`config.mk`:
```
export PLATFORM = asap7
export DESIGN_NAME = hex_keypad_entry
export DESIGN_NICKNAME = d
export VERILOG_FILES = /design/src/rtl/hex_keypad_entry.sv
export SDC_FILE = /design/constraint.sdc
export NUM_CORES = 1
export LEC_CHECK = 0
export ABC_AREA = 1
export BUFFER_PORTS_ARGS = -buffer_cell BUFx2_ASAP7_75t_R
export CAP_MARGIN = 30
export CORE_UTILIZATION = 53
export CORNER = BC
export DETAILED_ROUTE_END_ITERATION = 7
export GPL_TIMING_DRIVEN = 0
export HOLD_SLACK_MARGIN = 2.0
export MAX_ROUTING_LAYER = M5
export PLACE_DENSITY_LB_ADDON = 0.15
export SLEW_MARGIN = 20
export SYNTH_ARGS = -nofsm -noshare
export SYNTH_HDL_FRONTEND = slang
export SYNTH_SLANG_ARGS = --single-unit
```
`constraint.sdc`:
```
# times in ps, capacitances in fF
create_clock -name CLK -period 210 [get_ports CLK]
set_clock_uncertainty 10 [all_clocks]
set_input_delay 42 -clock CLK [delete_from_list [all_inputs] [get_ports CLK]]
set_output_delay 42 -clock CLK [all_outputs]
set_load 2 [all_outputs]
```
`src/rtl/hex_keypad_entry.sv`:
```
// Scans a 4x4 active-low hex keypad, debounces press and release, and shifts
// each accepted key code into a DATA_W-bit operand register.
module hex_keypad_entry #(
    parameter int SCAN_DIV       = 1000,
    parameter int DEBOUNCE_SCANS = 8,
    parameter int DATA_W         = 16
) (
    input  logic              CLK,
    input  logic              RST_n,
    input  logic [3:0]        row_in,
    output logic [3:0]        col_out,
    input  logic              clear,
    output logic [DATA_W-1:0] entry_data,
    output logic [3:0]        key_code,
    output logic              key_valid,
    output logic [2:0]        digit_cnt
);

    localparam int DIV_W  = (SCAN_DIV > 2) ? $clog2(SCAN_DIV) : 1;
    localparam int CNT_W  = $clog2(DEBOUNCE_SCANS + 1);
    localparam int DIGITS = DATA_W / 4;
    localparam logic [2:0] DIGIT_MAX = (DIGITS > 7) ? 3'd7 : 3'(DIGITS);
    localparam logic [DIV_W-1:0] DIV_LAST = DIV_W'(SCAN_DIV - 1);
    localparam logic [CNT_W-1:0] CNT_DONE = CNT_W'(DEBOUNCE_SCANS);

    typedef enum logic [1:0] {
        SCAN     = 2'd0,
        DEBOUNCE = 2'd1,
        HOLD     = 2'd2
    } state_t;

    state_t            state_q, state_d;
    logic [DIV_W-1:0]  div_q, div_d;
    logic [1:0]        col_idx_q, col_idx_d;
    logic [3:0]        col_out_q, col_out_d;
    logic [3:0]        cand_q, cand_d;
    logic [CNT_W-1:0]  cnt_q, cnt_d;
    logic [DATA_W-1:0] entry_q, entry_d;
    logic [3:0]        key_code_q, key_code_d;
    logic              key_valid_q, key_valid_d;
    logic [2:0]        digit_q, digit_d;

    logic              tick;
    logic              key_hit;
    logic [1:0]        row_idx;
    logic [3:0]        code;
    logic              accept;
    logic [DATA_W+3:0] entry_shift;

    assign tick = (div_q == DIV_LAST);

    // A key is only recognised when exactly one row is pulled low.
    always_comb begin
        key_hit = 1'b1;
        row_idx = 2'd0;
        case (row_in)
            4'b1110: row_idx = 2'd0;
            4'b1101: row_idx = 2'd1;
            4'b1011: row_idx = 2'd2;
            4'b0111: row_idx = 2'd3;
            default: key_hit = 1'b0;
        endcase
        code = {row_idx, col_idx_q};
    end

    always_comb begin
        state_d   = state_q;
        col_idx_d = col_idx_q;
        cand_d    = cand_q;
        cnt_d     = cnt_q;
        accept    = 1'b0;
        div_d     = tick ? '0 : div_q + DIV_W'(1);

        case (state_q)
            SCAN: begin
                if (tick) begin
                    if (key_hit) begin
                        cand_d = code;
                        if (DEBOUNCE_SCANS <= 1) begin
                            accept  = 1'b1;
                            cnt_d   = '0;
                            state_d = HOLD;
                        end else begin
                            cnt_d   = CNT_W'(1);
                            state_d = DEBOUNCE;
                        end
                    end else begin
                        col_idx_d = col_idx_q + 2'd1;
                    end
                end
            end
            DEBOUNCE: begin
                if (tick) begin
                    if (key_hit && (code == cand_q)) begin
                        if (cnt_q + CNT_W'(1) == CNT_DONE) begin
                            accept  = 1'b1;
                            cnt_d   = '0;
                            state_d = HOLD;
                        end else begin
                            cnt_d = cnt_q + CNT_W'(1);
                        end
                    end else begin
                        cnt_d     = '0;
                        col_idx_d = col_idx_q + 2'd1;
                        state_d   = SCAN;
                    end
                end
            end
            HOLD: begin
                // Release count restarts whenever any row is still low.
                if (tick) begin
                    if (row_in == 4'b1111) begin
                        if (cnt_q + CNT_W'(1) == CNT_DONE) begin
                            cnt_d     = '0;
                            col_idx_d = col_idx_q + 2'd1;
                            state_d   = SCAN;
                        end else begin
                            cnt_d = cnt_q + CNT_W'(1);
                        end
                    end else begin
                        cnt_d = '0;
                    end
                end
            end
            default: begin
                cnt_d   = '0;
                state_d = SCAN;
            end
        endcase

        col_out_d = ~(4'b0001 << col_idx_d);
    end

    always_comb begin
        key_valid_d = accept;
        key_code_d  = accept ? code : key_code_q;
        entry_shift = {entry_q, code};
        entry_d     = entry_q;
        digit_d     = digit_q;
        // Clear has priority over a key accepted on the same edge.
        if (clear) begin
            entry_d = '0;
            digit_d = 3'd0;
        end else if (accept) begin
            entry_d = entry_shift[DATA_W-1:0];
            if (digit_q != DIGIT_MAX) begin
                digit_d = digit_q + 3'd1;
            end
        end
    end

    always_ff @(posedge CLK) begin
        if (!RST_n) begin
            state_q     <= SCAN;
            div_q       <= '0;
            col_idx_q   <= 2'd0;
            col_out_q   <= 4'b1110;
            cand_q      <= 4'd0;
            cnt_q       <= '0;
            entry_q     <= '0;
            key_code_q  <= 4'd0;
            key_valid_q <= 1'b0;
            digit_q     <= 3'd0;
        end else begin
            state_q     <= state_d;
            div_q       <= div_d;
            col_idx_q   <= col_idx_d;
            col_out_q   <= col_out_d;
            cand_q      <= cand_d;
            cnt_q       <= cnt_d;
            entry_q     <= entry_d;
            key_code_q  <= key_code_d;
            key_valid_q <= key_valid_d;
            digit_q     <= digit_d;
        end
    end

    assign col_out    = col_out_q;
    assign entry_data = entry_q;
    assign key_code   = key_code_q;
    assign key_valid  = key_valid_q;
    assign digit_cnt  = digit_q;

endmodule

```
==> results of run 1 <==
[registers in the layout (all words and copies together) (netlist names)]
signal	count
state_q	2
cnt_q	4
entry_data	16
cand_q	4
col_idx_q	2
col_out	4
div_q	10
digit_cnt	3
key_code	4
key_valid	1
[worst paths after layout]
kind / end / cells past startpoint / start / slack (ps)
setup / recovery: entry_data[7] / 10 / cand_q[1] / -13
hold / removal: cand_q[2] / 3 / RST_n / 13
setup reg to reg: entry_data[7] / 10 / cand_q[1] / -13
hold reg to reg: entry_data[11] / 1 / entry_data[7] / 27
[cell families after synthesis]
logic type	count (synthesis)
buffers and inverters	81
XOR/XNOR	17
flip-flops	50
AND/OR/NAND/NOR	130
AO/OA/AOI/OAI	78
[cell usage after synthesis, types with 2 or more instances]
cell and n:
NOR3x1 2, BUFx4f 3, INVx2 3, AOI21x1 27
AO21x1 12, INVx1 67, OA211x2 3, XNOR2x2 4
AND2x2 17, BUFx6f 3, NAND3x1 12, XOR2x2 13
NOR2x2 3, AND3x1 13, OR2x2 5, OA21x2 22
OAI21x1 12, NOR2x1 30, AOI211x1 2, BUFx2 4
DFFHQNx1 50, NAND2x1 43, NAND2x2 3
[routing by layer]
layer  share of wire  vias up  GRT usage
M2              0.44     1523      0.172
M3              0.48       98      0.140
M7                 0        -          -
M5             0.030        0     0.0209
M1                 -     1231          -
M4             0.049       19     0.0175
M6                 0        0          -
[where the power goes]
| part | internal [mW] | switching (mW) |
|---|---|---|
| sequential | 0.358 | 0.00110 |
| clock | 0.0703 | 0.122 |
| combinational | 0.0235 | 0.0317 |
[worst max-delay path, delay by kind of cell (launching register included)]
kind / cells / cell delay [ps]
xor gates and xnor gates: 1 / 28
AOI/OAI and AO/OA: 3 / 40
and+or+nand+nor: 5 / 65
DFF: 1 / 50
buffers and inverters: 1 / 17
[area by class of cell]
type | count | area share
multi-input cells | 225 | 0.485
flip-flops and latches | 50 | 0.282
repair buffers | 63 | 0.0991
inverters | 71 | 0.0635
well taps | 66 | 0.0373
plain buffers | 8 | 0.0192
clock buffers | 6 | 0.0116
clock inverters | 1 | 0.00226
[repair_timing]
item	4_1_cts	5_1_grt
setup buffers	19	8
setup endpoints to repair	38	37
resized for setup	13	10
cloned	2	1
pin swaps	17	12
[through the flow]
step,power (mW),cells,hold WS (ps),utilization
after detailed placement,0.424,455,26.0,0.596
after floorplan,0.417,356,25.1,-
final,0.607,490,12.6,0.647
after global routing,0.623,490,9.72,0.647
after global placement,0.424,455,25.3,0.596
after CTS,0.610,483,11.8,0.635
==> flow_summary.toml, run 1 <==
[sta]
post-route-period-util = 1.06
max_freq_mhz = 4480
worst_slack_ps = -13.1
rsz0062_at_grt = "true"
min_period_ps = 223
setup-tns-final_ps = -247
final_hold_viol_count = 0
tightest_slew_ps = 72.9
max-slew-margin-rel = 0.772
slew_violations = 0
setup_viol = 33

[route]
drt-initial-drc-count = 67
viasPerCell = 5.86
drt-pass1-iter-count = 3
wl_m2_um = 309
vias = 2871
routed-wl-m4_um = 34
m3_wirelength_um = 336
drt-total-wl_um = 701
drc = 0
antenna_left = 0
wl_per_cell_um = 1.43

[placement]
io_buffers = 33
place_congestion = 0.552
dpl.hpwl_um = 512
placed_cell_area_sq_um = 47.6
pre_cts_slack_ps = -45.3

[yosys]
synth_area_sq_um = 42.9
netlist.area_leader.share = 0.340
synthArstFlopShare = 0
synthFlopType = "DFFHQNx1"
synth_seq_cells = 50
yosys-top-cells-area = "DFFHQNx1 34%, NAND2x1 8.8%, AOI21x1 7.3%"
syn-instance-count = 356
ys_types = 26
synthSimpleGateAreaFrac = 0.298
avgSynthCellArea_sq_um = 0.121
synthXorXnorAreaFrac = 0.0635
synth_compound_area_frac = 0.199
yosysTopAreaCell = "DFFHQNx1"
ys_warn_count = 1
synth_adder_area_share = 0
yosysSeqAreaShare = 0.340
syn_nets = 363
synth_comb_area_leader = "simple AND/OR/NAND/NOR gates"

[layout]
nets = 431
final_common_cell = "INVx1"
fillCellCount = 422
syn_to_final_growth_pct = 20.4
final-seq-area_sq_um = 14.6
final_cell_area_sq_um = 51.6
antenna_cells = 0
drive_gt1_frac = 0.403
layout_common_cells = "62 x INVx1, 50 x DFFHQNx1, 44 x BUFx2, 37 x NAND2x1"
multiInputGateArea_sq_um = 25.0

[status]
outcome = "finished, violations left"
violations = "negative setup slack"

[critical_path]
cp.arrival_ps = 247
worstPathCellList = "XOR2x2 -> NOR2x1 -> OAI21x1 -> NOR2x2 -> NAND2x2 -> NOR2x2 -> NAND2x2 -> BUFx6f -> OA21x2 -> OA21x2"
crit_slowest_cell = "DFFHQNx1"
required_ps = 234
path_max_fanout = 6
critPathCaptureType = "flop"
cp-start-kind = "flop"
crit_type = "reg2reg"
cpPeakStageDelay_ps = 50

[clock_network]
cts.sinks = 50
cts_inserted_buffers = 5
cts_buffer_depth = 2
cts_tree = "done"
cts.clk_slew.worst_paths_ps = 35
hold_buffers = 0
clkLatencyLatePin_ps = 43
htree_levels = 2
clock-root-buffer = "BUFx2"

[grt]
grt_overflow = 0
grt_max_degree = 16
grt_pass1_wl_um = 1170
grt_usage = 0.0937
grt_pass1_vias = 2669

[min_path]
min_path_type = "in2reg"

[floorplan]
ios = 35
rows = 33
dieArea_sq_um = 121
core_area_sq_um = 79.9
die_height_um = 11.0
die_w_um = 11.0
initial_core_util = 0.537

[power_and_ir_drop]
p_leak_nw = 36.8
vdd_drop_max_mv = 5.25
powerDensity_nw_per_um2 = 11800

[flow_run]
cap_viol_max_count = 0
(Power assumes the default switching activity.)
==> run 2: changes to the inputs <==
--- a/config.mk
+++ b/config.mk
@@ -19,3 +19,4 @@
 export SYNTH_ARGS = -nofsm -noshare
 export SYNTH_HDL_FRONTEND = slang
 export SYNTH_SLANG_ARGS = --single-unit
+export TNS_END_PERCENT = 1
==> flow_summary.toml, run 2 (synthesis results as in run 1) <==
[route]
antenna_left = 0
drt-initial-drc-count = 47
viasPerCell = 5.80
drt-pass1-iter-count = 2
drt-total-wl_um = 671
wl_per_cell_um = 1.40
drc = 0
vias = 2773

[clock_network]
hold_buffers = 0
cts_inserted_buffers = 5
cts.sinks = 50
cts_tree = "done"
clock-root-buffer = "BUFx2"
cts.clk_slew.worst_paths_ps = 37
htree_levels = 2
clkLatencyLatePin_ps = 44
cts_buffer_depth = 2

[sta]
min_period_ps = 225
setup_viol = 32
hold_ws_ps = 10.0
max_freq_mhz = 4450
setup-tns-final_ps = -317
worst_slack_ps = -14.8
tightest_slew_ps = 70.9
slew_violations = 0
max-slew-margin-rel = 0.779
final_hold_viol_count = 0
rsz0062_at_grt = "true"
post-route-period-util = 1.07

[placement]
place_congestion = 0.522
dpl.cell_count = 455
dpl.hpwl_um = 517
placed_cell_area_sq_um = 47.2
io_buffers = 33
pre_cts_slack_ps = -44.8

[status]
violations = "negative setup slack"
outcome = "finished, violations left"

[floorplan]
die_height_um = 11.0
initial_core_util = 0.537
die_w_um = 11.0
ios = 35
dieArea_sq_um = 121
core_area_sq_um = 79.9
rows = 33

[flow_run]
cap_viol_max_count = 0

[critical_path]
r2r-start = "div_q[1]"
r2r_cells = 9
critPathCaptureType = "flop"
required_ps = 236
path_max_fanout = 5
crit_type = "reg2reg"
r2r_setup_slack_ps = -15
cp.arrival_ps = 251
cp-start-kind = "flop"
r2r_end = "entry_data[5]"

[power_and_ir_drop]
finalPower_uw = 592
intPower_uw = 433
p_comb_frac = 0.090
seqPwrFrac = 0.608
switching_share = 0.268
power.share.clock = 0.303
switchingPower_uw = 159
vdd_drop_max_mv = 4.57
powerDensity_nw_per_um2 = 11800
p_leak_nw = 34.6

[layout]
layout_common_cells = "65 x INVx1, 50 x DFFHQNx1, 42 x BUFx2, 40 x NAND2x1, 28 x NOR2x1"
syn_to_final_growth_pct = 16.5
instances_no_fill = 478
nets = 418
drive_gt1_frac = 0.367
final_cell_area_sq_um = 50.0
utilization = 0.626
final_common_cell = "INVx1"
largest_reg_flops = 16
antenna_cells = 0
fillCellCount = 482

[grt]
grt_overflow = 0
grt_pass1_vias = 2697
grt_pass1_wl_um = 1160
grt_usage = 0.0934
grt_max_degree = 17

[min_path]
min_path_type = "in2reg"
min_from = "RST_n"
hold_end = "cand_q[2]"
min_delay_path_depth = 3
run 2: cell types whose count changed in the layout (fill, tap and decap cells not counted), sizes merged:
| cell | change |
|---|---|
| BUF | -13 |
| CKINVDC | +1 |
run 2: worst max-delay path, cell delays in order, from the launching register on:
cell and delay (ps):
DFFHQNx1 46, NOR2x1 17, BUFx6f 16, NAND2x2 14
NOR3x1 21, AND2x2 23, NAND2x2 17, BUFx6f 17
OA21x2 16, OA21x2 15
run 2: routing by layer:
| metal | up-vias | track usage | routed length (um) |
|---|---|---|---|
| M3 | 81 | 0.143 | 324 |
| M4 | 19 | 0.0192 | 34 |
| M1 | 1207 | - | - |
| M6 | 0 | - | 0 |
| M5 | 0 | 0.0203 | 20 |
| M2 | 1466 | 0.166 | 292 |
| M7 | - | - | 0 |
run 2: worst max-delay path by stage:
stage,slack [ps],to,start,cells after the start
2_1_floorplan,-23,entry_data[4],row_in[1],11
3_3_place_gp,-44,entry_data[8],row_in[0],12
3_5_place_dp,-45,entry_data[8],row_in[0],12
4_1_cts,-12,entry_data[4],col_idx_q[0],11
5_1_grt,-21,div_q[9],div_q[0],10
6_report,-15,entry_data[5],div_q[1],9
run 2: area by class of cell:
class | count | area, sq um | share of cell area
Buffer | 10 | 1.17 | 0.0233
Clock buffer | 6 | 0.481 | 0.00962
Clock inverter | 2 | 0.394 | 0.00787
Inverter | 71 | 3.21 | 0.0642
Multi-Input combinational cell | 225 | 24.4 | 0.488
Sequential cell | 50 | 14.6 | 0.292
Tap cell | 66 | 1.92 | 0.0385
Timing Repair Buffer | 48 | 3.83 | 0.0767
run 2: repair_timing:
| item | in CTS | in global routing |
|---|---|---|
| setup buffers | 13 | 1 |
| pin swaps | 4 | 3 |
| gates resized for setup | 12 | 3 |
| gates cloned | 1 | 0 |
| endpoints found under the setup margin | 41 | 37 |
run 2: power by group through the flow:
stage / Clock [mW] / Sequential [mW] / Combinational [mW]
global route: 0.191 / 0.360 / 0.0555
detailed placement: 0 / 0.374 / 0.0491
CTS: 0.183 / 0.360 / 0.0525
global placement: 0 / 0.374 / 0.0489
floorplan: 0 / 0.374 / 0.0418
finish: 0.179 / 0.360 / 0.0531
